[config.mk]
export PLATFORM = asap7
export DESIGN_NAME = rll_key_sequencer
export DESIGN_NICKNAME = d
export VERILOG_FILES = /design/src/rtl/rll_key_sequencer.sv
export SDC_FILE = /design/constraint.sdc
export NUM_CORES = 1
export LEC_CHECK = 0
export ABC_AREA = 0
export BUFFER_PORTS_ARGS = -buffer_cell BUFx4_ASAP7_75t_R
export CAP_MARGIN = 30
export CORE_ASPECT_RATIO = 1.25
export CORE_UTILIZATION = 45
export CORNER = WC
export DETAILED_ROUTE_END_ITERATION = 7
export GPL_TIMING_DRIVEN = 1
export PLACE_DENSITY = 0.7
export SLEW_MARGIN = 15
export SYNTH_ARGS = -nofsm -noshare
export SYNTH_HDL_FRONTEND = slang
export SYNTH_SLANG_ARGS = --single-unit
[constraint.sdc]
# times in ps, capacitances in fF
create_clock -name clk -period 620 [get_ports clk]
set_input_delay 62 -clock clk [delete_from_list [all_inputs] [get_ports clk]]
set_output_delay 62 -clock clk [all_outputs]
set_load 0.5 [all_outputs]
[src/rtl/rll_key_sequencer.sv]
`default_nettype none
// +--------------------------------------------------------------------------+
// | Module  : rll_key_sequencer                                              |
// | Purpose : Loads a serial unlock key with a nibble-XOR checksum, commits  |
// |           it to the keyIn bus of a logic-locked combinational core, and  |
// |           then runs valid/ready patterns through that core, capturing    |
// |           its outputs SETTLE cycles after each input update.             |
// | Ports   : clk, rst (async, active-high)                                  |
// |           key_sdi/key_sdi_valid  - serial key frame in, MSB first        |
// |           key_done/key_err       - one-cycle commit / mismatch pulses    |
// |           key_ok, key_out        - applied-key status and keyIn drive    |
// |           in_valid/in_ready/in_data    - pattern handshake               |
// |           core_in / core_out           - drive to / result from core     |
// |           out_valid/out_ready/out_data - result handshake                |
// |           busy                   - state outside IDLE and READY          |
// | Revision: 1.0 - initial release                                          |
// +--------------------------------------------------------------------------+
module rll_key_sequencer #(
  parameter int KEY_W  = 16,
  parameter int IN_W   = 32,
  parameter int OUT_W  = 32,
  parameter int SETTLE = 2
) (
  input  logic             clk,
  input  logic             rst,
  input  logic             key_sdi,
  input  logic             key_sdi_valid,
  output logic             key_done,
  output logic             key_err,
  output logic             key_ok,
  output logic [KEY_W-1:0] key_out,
  input  logic             in_valid,
  output logic             in_ready,
  input  logic [IN_W-1:0]  in_data,
  output logic [IN_W-1:0]  core_in,
  input  logic [OUT_W-1:0] core_out,
  output logic             out_valid,
  input  logic             out_ready,
  output logic [OUT_W-1:0] out_data,
  output logic             busy
);

  // Frame = key bits followed by the 4-bit checksum.
  localparam int FRAME_W = KEY_W + 4;
  // One counter serves both the frame bit count and the settle countdown.
  localparam int CNT_W   = $clog2(FRAME_W + SETTLE + 1);
  localparam logic [CNT_W-1:0] C_LAST_BIT    = CNT_W'(FRAME_W - 1);
  localparam logic [CNT_W-1:0] C_SETTLE_INIT = CNT_W'(SETTLE - 1);
  localparam logic [CNT_W-1:0] C_CNT_ONE     = CNT_W'(1);

  typedef enum logic [2:0] {
    S_IDLE  = 3'd0,
    S_LOAD  = 3'd1,
    S_CHECK = 3'd2,
    S_READY = 3'd3,
    S_WAIT  = 3'd4,
    S_HOLD  = 3'd5
  } state_t;

  state_t               r_state;
  state_t               w_state_nxt;
  logic [CNT_W-1:0]     r_cnt;
  logic [FRAME_W-1:0]   r_shift;
  logic [KEY_W-1:0]     r_key_out;
  logic                 r_key_ok;
  logic                 r_key_done;
  logic                 r_key_err;
  logic [IN_W-1:0]      r_core_in;
  logic [OUT_W-1:0]     r_out_data;
  logic                 r_out_valid;
  logic                 r_busy;

  logic [3:0]           w_sum;
  logic                 w_key_match;
  logic                 w_shift_en;
  logic                 w_accept;
  logic                 w_in_ready;

  // Checksum of the key portion of the shift register (bits above the nibble).
  always_comb begin
    w_sum = 4'h0;
    for (int i = 0; i < KEY_W / 4; i++) begin
      w_sum = w_sum ^ r_shift[4 + 4*i +: 4];
    end
  end
  assign w_key_match = (w_sum == r_shift[3:0]);

  // Key bits are only taken where a load can start or continue; anywhere
  // else (CHECK, WAIT, HOLD) they are dropped.
  assign w_shift_en = key_sdi_valid &&
                      (r_state == S_IDLE || r_state == S_LOAD || r_state == S_READY);
  // A key bit in READY wins over a pattern.
  assign w_in_ready = (r_state == S_READY) && !key_sdi_valid;
  assign w_accept   = w_in_ready && in_valid;

  always_ff @(posedge clk or posedge rst) begin
    if (rst) begin
      r_state <= S_IDLE;
    end else begin
      r_state <= w_state_nxt;
    end
  end

  always_comb begin
    w_state_nxt = r_state;
    case (r_state)
      S_IDLE:  if (key_sdi_valid) w_state_nxt = S_LOAD;
      S_LOAD:  if (key_sdi_valid && r_cnt == C_LAST_BIT) w_state_nxt = S_CHECK;
      S_CHECK: w_state_nxt = w_key_match ? S_READY : S_IDLE;
      S_READY: begin
        if (key_sdi_valid)  w_state_nxt = S_LOAD;
        else if (in_valid)  w_state_nxt = S_WAIT;
      end
      S_WAIT:  if (r_cnt == '0) w_state_nxt = S_HOLD;
      S_HOLD:  if (out_ready) w_state_nxt = S_READY;
      default: w_state_nxt = S_IDLE;
    endcase
  end

  always_ff @(posedge clk or posedge rst) begin
    if (rst) begin
      r_cnt       <= '0;
      r_shift     <= '0;
      r_key_out   <= '0;
      r_key_ok    <= 1'b0;
      r_key_done  <= 1'b0;
      r_key_err   <= 1'b0;
      r_core_in   <= '0;
      r_out_data  <= '0;
      r_out_valid <= 1'b0;
      r_busy      <= 1'b0;
    end else begin
      r_key_done <= 1'b0;
      r_key_err  <= 1'b0;
      r_busy     <= !(w_state_nxt == S_IDLE || w_state_nxt == S_READY);

      if (w_shift_en) begin
        r_shift <= {r_shift[FRAME_W-2:0], key_sdi};
      end

      case (r_state)
        S_IDLE: begin
          if (key_sdi_valid) r_cnt <= C_CNT_ONE;
        end
        S_LOAD: begin
          if (key_sdi_valid) begin
            // Clear on the last bit so READY is always entered with a zero count.
            r_cnt <= (r_cnt == C_LAST_BIT) ? '0 : r_cnt + C_CNT_ONE;
          end
        end
        S_CHECK: begin
          if (w_key_match) begin
            r_key_out  <= r_shift[FRAME_W-1:4];
            r_key_ok   <= 1'b1;
            r_key_done <= 1'b1;
          end else begin
            r_key_err  <= 1'b1;
          end
        end
        S_READY: begin
          if (key_sdi_valid) begin
            // Reload: the old key stays on the bus but is no longer trusted.
            r_cnt    <= C_CNT_ONE;
            r_key_ok <= 1'b0;
          end else if (in_valid) begin
            r_core_in <= in_data;
            r_cnt     <= C_SETTLE_INIT;
          end
        end
        S_WAIT: begin
          if (r_cnt == '0) begin
            r_out_data  <= core_out;
            r_out_valid <= 1'b1;
          end else begin
            r_cnt <= r_cnt - C_CNT_ONE;
          end
        end
        S_HOLD: begin
          if (out_ready) r_out_valid <= 1'b0;
        end
        default: ;
      endcase
    end
  end

  assign key_done  = r_key_done;
  assign key_err   = r_key_err;
  assign key_ok    = r_key_ok;
  assign key_out   = r_key_out;
  assign in_ready  = w_in_ready;
  assign core_in   = r_core_in;
  assign out_valid = r_out_valid;
  assign out_data  = r_out_data;
  assign busy      = r_busy;

  // w_accept documents the READY accept condition used by the FSM above.
  logic w_unused;
  assign w_unused = w_accept;

endmodule
`default_nettype wire

==> results.md, run 1 <==
* Setup CP Type: register to register
* Footprint of the multi-input gates at 29.07 um^2
* Detailed-route via count at around 5,600
* Outcome: completed
* # nets final at roughly 930
* Design Power at about 0.6 mW
* Drt total wl at ~1600 um
* Hold/Removal Path Class: input port to register
* Mean Syn Cell Area at 0.1509 um^2
* Sequential cell area at approximately 43 um^2
* CTS Buf Count at 17
* CP endpoint kind: register
* Fill cells at about 880
* Critical path's largest stage delay at between 100 and 150 ps
* Worst Max-Slew Pin Slew at between 150 and 200 ps
* Synth warn at 1
* Chip height at ~17 um
* IO Pins at about 160
* Row cnt at 54
* CORE AREA at about 170 um^2
* CP max FO at 16
* Most used cell, CP: XNOR2x2
* Leak at approximately 1300 nW
* DR WL M4 at ~120 um
* CP max-delay cell: DFFASRHQNx1
* Fraction of layout cells with a size suffix above 1 at 43.63%
* Worst skew pair latency at 121 ps
* DRC at 0
* Worst Path Required at approximately 700 ps
* Clock-pin slew on the worst setup and hold paths at 20 ps
* Hpwl dp at 1176 um
* Max Fclk at about 2000 MHz
* CTS Sinks at 113
* Final setup fails at 0
* Final Hold Fails at 0
* MaxCap Viol Count at 0
* Total power per unit cell area at 5407 nW/um^2
* Most frequent cells in the layout: BUFx4, DFFASRHQNx1, TIEHIx1
* Starting Density at around 46%
* Die Width at 13.88 um
* Root Buffer: BUFx4
* Cell area after synthesis at approximately 79 um^2
* DRT iter0 DRCs at just over 80
* Cts repair resizes at 0
* Relative slew margins at between 30% and 40%
* Ys flop type: DFFASRHQNx1
* Yosys reg bits at 113
* Total negative slack at 0 ps
* Vias in the first global route at 5,634
* Routed wire length per instance at between 1.5 and 2 um
* Global route total overflow at 0
* Max clock buf depth at 2
* Via density at just under 6
* Max-slew violations at 0
* Gpl congestion at between 0.5 and 0.6
* Worst Path Arrival at between 500 and 600 ps
* Post-Synthesis Cells at approximately 530
* Most common cell after layout, fill and taps aside: BUFx4
* Synth unique cells at 33
* M3 routed WL at 861 um
* Pin count of the biggest net entering global routing at 65
* Min Tclk post-route at between 500 and 600 ps
* All-Layer GR Usage at under 10%
* Global-route wire length before repair at approximately 2600 um
* VDD IR max at 0.001493 V
* CTS tree: built
* Worst Clk Skew at about 7.4 ps
* Wire length on M2 at ~530 um
* Top post-synthesis cells by area: DFFASRHQNx1, OA21x2, NAND2x1, INVx1, AOI21x1
* Diodes inserted at 0
* # port buffers at approximately 160
* Synth-to-Final Area Change at 39.14%
* CP cell instances: XNOR2x1 -> XNOR2x2 -> XNOR2x2 -> AND5x2 -> BUFx3 -> OA21x2
* Share of the synthesized area in the top cell type at ~54%
* Crit path buf inv count at 1
* Delay-heaviest family, CP: XOR/XNOR gates
* Crit share post-route at 82.33%
* CP Launch Type: register
* Post-synth ARST share at 100.0%
* Die area at between 200 and 250 um^2
* Post-route ant nets at 0
* Area leader, netlist: DFFASRHQNx1
* First-pass iteration count of the detailed router at 4
* Unrepaired setup endpoints after global routing: no
* Register area share after synthesis at around 54%
* H-Tree Depth at 4
-- worst min-delay path: stages --
cell and delay, ps:
BUFx2 23, BUFx4 37, OA21x2 35
-- path summary, 6_finish.rpt --
check / startpoint / endpoint / slack [ps] / depth (start not counted)
worst max-delay path: r_shift[5]$_DFFE_PP0P_ / key_out[14]$_DFFE_PP0P_ / 110 / 6
max in group asynchronous: rst / core_in[18]$_DFFE_PP0P_ / 410 / 4
worst min register to register: out_valid$_DFFE_PP0P_ / out_valid$_DFFE_PP0P_ / 83 / 1
worst max register to register: r_shift[5]$_DFFE_PP0P_ / key_out[14]$_DFFE_PP0P_ / 110 / 6
min in group asynchronous: rst / core_in[10]$_DFFE_PP0P_ / 23 / 3
worst min-delay path: in_data[14] / core_in[14]$_DFFE_PP0P_ / 13 / 3
-- per-layer routing --
metal	track usage, %	share of wire [%]	up-vias
M3	18.88	54	314
M4	3.114	7.6	118
M7	0	0	-
M5	3.502	5.7	0
M1	-	-	2167
M2	17.10	33	3013
M6	0	0	0
-- cell type report --
class	count	area share [%]
sequential	113	38.79
multi-input combinational	283	26.32
timing repair buffer	231	19.50
tie	113	4.475
clock buffer	25	4.092
inverter	99	3.974
tap	108	2.851
-- cell families after synthesis --
group	synth area share, %
AND/OR/NAND/NOR	15.78
AO/OA/AOI/OAI	17.47
buffers and inverters	9.350
flip-flops	53.97
XOR/XNOR	3.380
other	0.05511
-- repair_timing --
action                                 4_1_cts  5_1_grt
setup buffers                                0        0
hold buffers                                66        2
endpoints found under the hold margin       73        1
-- state kept, by name (all words and copies together), names as in the netlist --
| signal | flops |
|---|---|
| out_data | 32 |
| busy | 1 |
| key_out | 16 |
| out_valid | 1 |
| key_err | 1 |
| core_in | 32 |
| r_shift | 20 |
| r_cnt | 5 |
| key_done | 1 |
| key_ok | 1 |
| r_state | 3 |
-- power breakdown --
group	internal, mW	leakage (nW)	switching (mW)
Combinational	0.122	966	0.0697
Sequential	0.190	266	0.0379
Clock	0.116	90.8	0.0604
-- metrics by stage --
step                std cells  util (%)  setup WS (ps)  hold slack (ps)  instance area, um^2
global route              972     64.05          95.99            4.989                110.4
finish                    972     64.05          109.6            13.14                110.4
floorplan                 638         -          24.66            76.85                84.27
global placement          879     58.56          116.8            83.83                101.0
detailed placement        879     58.56          113.9            84.34                101.0
CTS                       970     63.97          108.7           0.8292                110.3
-- synthesized netlist by cell type, types with 3 or more instances --
cell / number
NOR2x1: 6
AOI21x1: 23
OAI21x1: 3
AND2x2: 21
AO221x1: 4
AND3x1: 8
INVx1: 98
OA21x2: 83
BUFx2: 11
OR3x1: 6
BUFx6f: 10
BUFx3: 8
OR2x2: 3
AO21x1: 10
NAND2x1: 86
XNOR2x2: 8
XNOR2x1: 8
DFFASRHQNx1: 113
(Power assumes the default switching activity.)
==> run 2, diff against run 1 <==
PLACE_DENSITY = 0.73   (was 0.7)
clock period = 435 ps   (was 620 ps; I/O delays follow)
==> results.md, run 2 (synthesis gave the netlist of run 1 again) <==
* Outcome: completed
* Max Fclk at 2338 MHz (+19%)
* Clock-pin slew on the worst setup and hold paths at 20 ps (about the same)
* Max clock buf depth at 2 (unchanged)
* All-Layer GR Usage at 9.482% (+0.77 points)
* Fill cells at 815 (-7.1%)
* Global route total overflow at 0 (unchanged)
* Total power per unit cell area at 7541 nW/um^2 (+39%)
* Die area at 233.8 um^2 (unchanged)
* MaxCap Viol Count at 0 (unchanged)
* Final setup fails at 0 (unchanged)
* Starting Density at 46.03% (unchanged)
* Unrepaired setup endpoints after global routing: yes
* Pin count of the biggest net entering global routing at 63 (-3.1%)
* Most frequent cells in the layout: BUFx2, BUFx4, DFFASRHQNx1, TIEHIx1, INVx1
* Drt total wl at 1736 um (+8.2%)
* RR Endpoint: key_out[0]$_DFFE_PP0P_
* Global-route wire length before repair at 2893 um (+9.3%)
* CP Launch Type: register
* Hold/Removal Path Class: input port to register
* DP Cell Count at 914 (+4.0%)
* Final Hold Fails at 0 (unchanged)
* CTS Buf Count at 17 (unchanged)
* CP endpoint kind: register
* First-pass iteration count of the detailed router at 4 (unchanged)
* Root Buffer: BUFx4
* Post-route ant nets at 0 (unchanged)
* Chip height at 16.85 um (unchanged)
* Worst Clk Skew at 8.924 ps (+1.546 ps)
* CTS Sinks at 113 (unchanged)
* Total negative slack at 0 ps (unchanged)
* Routed wire length per instance at 1.607 um (-2.7%)
* # port buffers at 155 (unchanged)
* Leak at 1487 nW (+12%)
* # nets final at 1,032 (+11%)
* WHS Path Cells at 4 (+1)
* Detailed-route via count at 6,232 (+11%)
* Min Tclk post-route at 427.7 ps (-82.77 ps)
* H-Tree Depth at 4 (unchanged)
* Via density at 5.770 (about the same)
* CTS tree: built
* Max-slew violations at 0 (unchanged)
* Worst reg2reg startpoint: r_shift[5]$_DFFE_PP0P_
* Worst Path Required at 523 ps (-183 ps)
* Hpwl dp at 1244 um (+5.8%)
* Crit share post-route at 98.31% (+16 points)
* Worst reg-to-reg setup slack at 7 ps (-102 ps)
* Setup CP Type: register to register
* Hold EP: out_valid$_DFFE_PP0P_
* Worst skew pair latency at 122 ps (about the same)
* Relative slew margins at 34.93% (-3.8 points)
* Row cnt at 54 (unchanged)
* Synth-to-Final Area Change at 50.35%
* Most common cell after layout, fill and taps aside: BUFx2
* CORE AREA at 172.4 um^2 (unchanged)
* DRT iter0 DRCs at 132 (+61%)
* Worst Max-Slew Pin Slew at 208.2 ps (+12.19 ps)
* VDD IR max at 0.002661 V (+78%)
* Gpl congestion at 0.5385 (+0.13%)
* Vias in the first global route at 6,215 (+10%)
* Fraction of layout cells with a size suffix above 1 at 50.10% (+6.5 points)
* Worst Path Arrival at 516 ps (-81 ps)
* Non-filler cells, final at 1,080 (+11%)
* Hold Crit Start: out_ready
* R2R cell count at 7 (+1)
* DRC at 0 (unchanged)
* CP max FO at 6 (-10)
* IO Pins at 156 (unchanged)
* Die Width at 13.88 um (unchanged)
* Diodes inserted at 0 (unchanged)
-- run 2: metrics by stage --
step	util, %	worst slack [ps]	power, mW	cell area [um^2]	hold slack (ps)
2_1_floorplan	-	-6.158	0.5075	84.40	58.35
3_3_place_gp	60.43	22.64	0.6090	104.2	83.00
3_5_place_dp	60.43	17.96	0.6140	104.2	84.61
4_1_cts	69.05	3.085	0.9014	119.1	5.313
5_1_grt	69.21	-0.3616	0.9316	119.3	5.752
6_report	69.21	7.333	0.9000	119.3	9.366
-- run 2: repair_timing --
item | CTS | global route
hold buffers | 134 | 0
endpoints found under the hold margin | 127 | 0
setup buffers | 1 | 2
pin swaps | 0 | 0
resized for setup | 0 | 5
endpoints found under the setup margin | 1 | 10
-- run 2: final cells by class --
class	instances	area [um^2]	area share [%]
inverter	99	4.418	3.702
sequential	113	42.84	35.89
multi-input combinational	283	29.09	24.37
timing repair buffer	335	29.89	25.05
clock inverter	3	0.2479	0.2077
tie	113	4.943	4.142
tap	108	3.149	2.639
clock buffer	26	4.768	3.995
-- run 2: how the worst max path moves through the flow --
stage | to | startpoint
finish | key_out[0]$_DFFE_PP0P_ | r_shift[5]$_DFFE_PP0P_
global route | in_ready | r_state[2]$_DFF_PP0_
CTS | in_ready | r_state[2]$_DFF_PP0_
detailed placement | out_data[8]$_DFFE_PP0P_ | r_state[1]$_DFF_PP0_
global placement | key_out[8]$_DFFE_PP0P_ | r_shift[18]$_DFFE_PP0P_
floorplan | key_out[1]$_DFFE_PP0P_ | r_shift[14]$_DFFE_PP0P_
-- run 2: layer usage --
metal,wire (um),up-vias,global-route usage (%)
M2,569,3370,18.81
M5,93,0,3.520
M4,127,119,2.979
M3,946,363,20.93
M6,0,0,0
M7,0,-,0
M1,-,2380,-
-- run 2: critical path, stage by stage (launching register included) --
cell and delay [ps]:
DFFASRHQNx1 102, XNOR2x1 43, XNOR2x2 48, XNOR2x2 58
AND5x2 42, BUFx2 45, NAND2x1 21, OA21x2 33
-- run 2: power breakdown --
part	switching, mW	total [mW]	internal [mW]
sequential	0.0391	0.310	0.271
combinational	0.125	0.321	0.195
clock	0.0929	0.269	0.176
==> run 3, diff against run 2 <==
PLACE_DENSITY = 0.7   (was 0.73)
SETUP_SLACK_MARGIN = 20.0   (was not set)
==> results.md, run 3 (synthesis gave the netlist of run 1 again) <==
* Unrepaired setup endpoints after global routing: yes
* Worst skew pair latency at 122 ps (about the same)
* Row cnt at 54 (unchanged)
* CP max-delay cell: DFFASRHQNx1
* Outcome: completed
* Global-route wire length before repair at 2848 um (-1.6%)
* CTS Sinks at 113 (unchanged)
* Global route total overflow at 0 (unchanged)
* Reg power frac at 33.8% (-0.7 points)
* Utilization after layout at 71.34% (+2.1 points)
* Footprint of the multi-input gates at 31.07 um^2 (+6.8%)
* Final Hold Fails at 0 (unchanged)
* First-pass iteration count of the detailed router at 4 (unchanged)
* Worst Path Required at 524 ps (about the same)
* DRT iter0 DRCs at 101 (-23%)
* Die area at 233.8 um^2 (unchanged)
* Switching power at 0.2641 mW (+2.9%)
* Clock-pin slew on the worst setup and hold paths at 20 ps (about the same)
* Max clock buf depth at 2 (unchanged)
* Die Width at 13.88 um (unchanged)
* CP cell instances: XNOR2x1 -> XNOR2x2 -> XNOR2x1 -> AND5x2 -> BUFx6f -> OA21x2
* Synth-to-Final Area Change at 54.98%
* Gpl congestion at 0.5579 (+3.6%)
* Hold/Removal Path Class: input port to register
* Relative slew margins at 39.66% (+4.7 points)
* Fraction of layout cells with a size suffix above 1 at 54.15% (+4.0 points)
* Via density at 5.638 (-2.3%)
* CTS tree: built
* CTS Buf Count at 17 (unchanged)
* Routed wire length per instance at 1.601 um (-0.38%)
* Sw Ratio at 28.67% (+0.17 points)
* CP endpoint kind: register
* Post-route ant nets at 0 (unchanged)
* Starting Density at 46.03% (unchanged)
* Pin count of the biggest net entering global routing at 59 (-6.3%)
* Sequential cell area at 42.84 um^2 (unchanged)
* Hold Crit Start: out_ready
* MaxCap Viol Count at 0 (unchanged)
* Clk pwr share at 30.6% (+0.7 points)
* CP Launch Type: register
* Min Tclk post-route at 422.5 ps (-5.158 ps)
* Crit share post-route at 97.13% (-1.2 points)
* Drt total wl at 1755 um (+1.1%)
* Most common cell after layout, fill and taps aside: BUFx2
* Max Fclk at 2367 MHz (+1.2%)
* DRC at 0 (unchanged)
* # port buffers at 155 (unchanged)
* Design Power at 0.9209 mW (+2.3%)
* Leak at 1584 nW (+6.5%)
* IO Pins at 156 (unchanged)
* Hpwl dp at 1226 um (-1.4%)
* Comb pwr share at 35.6% (about the same)
* Root Buffer: BUFx4
* Worst reg2reg startpoint: r_shift[10]$_DFFE_PP0P_
* Chip height at 16.85 um (unchanged)
* Worst Clk Skew at 8.651 ps (-0.2727 ps)
* CP max FO at 19 (+13)
* Max-slew violations at 0 (unchanged)
* All-Layer GR Usage at 9.316% (-0.17 points)
* Diodes inserted at 0 (unchanged)
* Most frequent cells in the layout: BUFx2, BUFx4, DFFASRHQNx1, TIEHIx1, INVx1
* Internal at 0.6553 mW (+2.1%)
* CP startpoint: r_shift[10]$_DFFE_PP0P_
* Fill cells at 828 (+1.6%)
* # nets final at 1,045 (+1.3%)
* Worst Path Arrival at 512 ps (-4 ps)
* Final setup fails at 0 (unchanged)
* Worst Max-Slew Pin Slew at 193.1 ps (-15.15 ps)
* H-Tree Depth at 4 (unchanged)
* Setup CP Type: register to register
* Critical path's largest stage delay at 103 ps (about the same)
* Total power per unit cell area at 7487 nW/um^2 (-0.73%)
* VDD IR max at 0.002372 V (-11%)
* Detailed-route via count at 6,179 (-0.85%)
* Vias in the first global route at 6,312 (+1.6%)
* Most used cell, CP: XNOR2x1
* CORE AREA at 172.4 um^2 (unchanged)
run 3: timing repair:
| action | CTS | global route |
|---|---|---|
| pin swaps | 1 | 11 |
| gates resized for setup | 3 | 45 |
| setup buffers | 8 | 5 |
| endpoints found under the hold margin | 123 | 15 |
| hold buffers | 133 | 1 |
| endpoints found under the setup margin | 47 | 52 |
| gates cloned | 0 | 4 |
run 3: power by group through the flow:
stage	logic (mW)	registers (mW)	clock network, mW
after CTS	0.323	0.310	0.285
after global placement	0.297	0.313	0
after global routing	0.344	0.315	0.294
after floorplan	0.194	0.314	0
final	0.328	0.311	0.282
after detailed placement	0.300	0.314	0
run 3: per-stage QoR:
step	instance area (um^2)	hold WS, ps	worst slack (ps)	setup TNS, ps	std cells
after floorplan	84.72	58.34	-6.158	-65.14	638
after global placement	104.0	83.88	21.62	0	913
after detailed placement	104.0	86.65	14.93	0	913
after CTS	119.7	0.7897	12.92	0	1086
after global routing	123.0	4.200	-0.3052	-0.3052	1096
final	123.0	9.426	12.49	0	1096
run 3: layer usage:
layer | vias to the layer above | share of wire, % | track usage (%) | wire length, um
M1 | 2410 | - | - | -
M2 | 3322 | 33 | 18.23 | 577
M3 | 319 | 54 | 20.41 | 953
M4 | 126 | 7.1 | 3.046 | 124
M5 | 2 | 5.6 | 3.801 | 99
M6 | 0 | 0 | 0 | 0
M7 | - | 0 | 0 | 0
run 3: worst max-delay path, delay by kind of cell (launching register included):
kind,cells,cell delay [ps]
flops,1,103
simple gates,1,71
compound gates,1,39
buf+inv,1,45
xor+xnor,3,126
run 3: layout make-up:
| type | count | share of cell area, % |
|---|---|---|
| clock buffer | 26 | 3.971 |
| timing repair buffer | 348 | 25.39 |
| inverter | 99 | 3.603 |
| tap | 108 | 2.560 |
| clock inverter | 6 | 0.3793 |
| sequential | 113 | 34.82 |
| multi-input combinational | 283 | 25.26 |
| tie | 113 | 4.018 |
run 3: final timing paths:
path | slack, ps | end | cells after the start
worst max register to register | 12 | key_out[1]$_DFFE_PP0P_ | 6
worst max-delay path | 12 | key_out[1]$_DFFE_PP0P_ | 6
worst min-delay path | 9 | out_valid$_DFFE_PP0P_ | 4
worst min register to register | 86 | out_valid$_DFFE_PP0P_ | 1
min in group asynchronous | 19 | r_cnt[3]$_DFFE_PP0P_ | 4
max in group asynchronous | 271 | out_data[26]$_DFFE_PP0P_ | 5
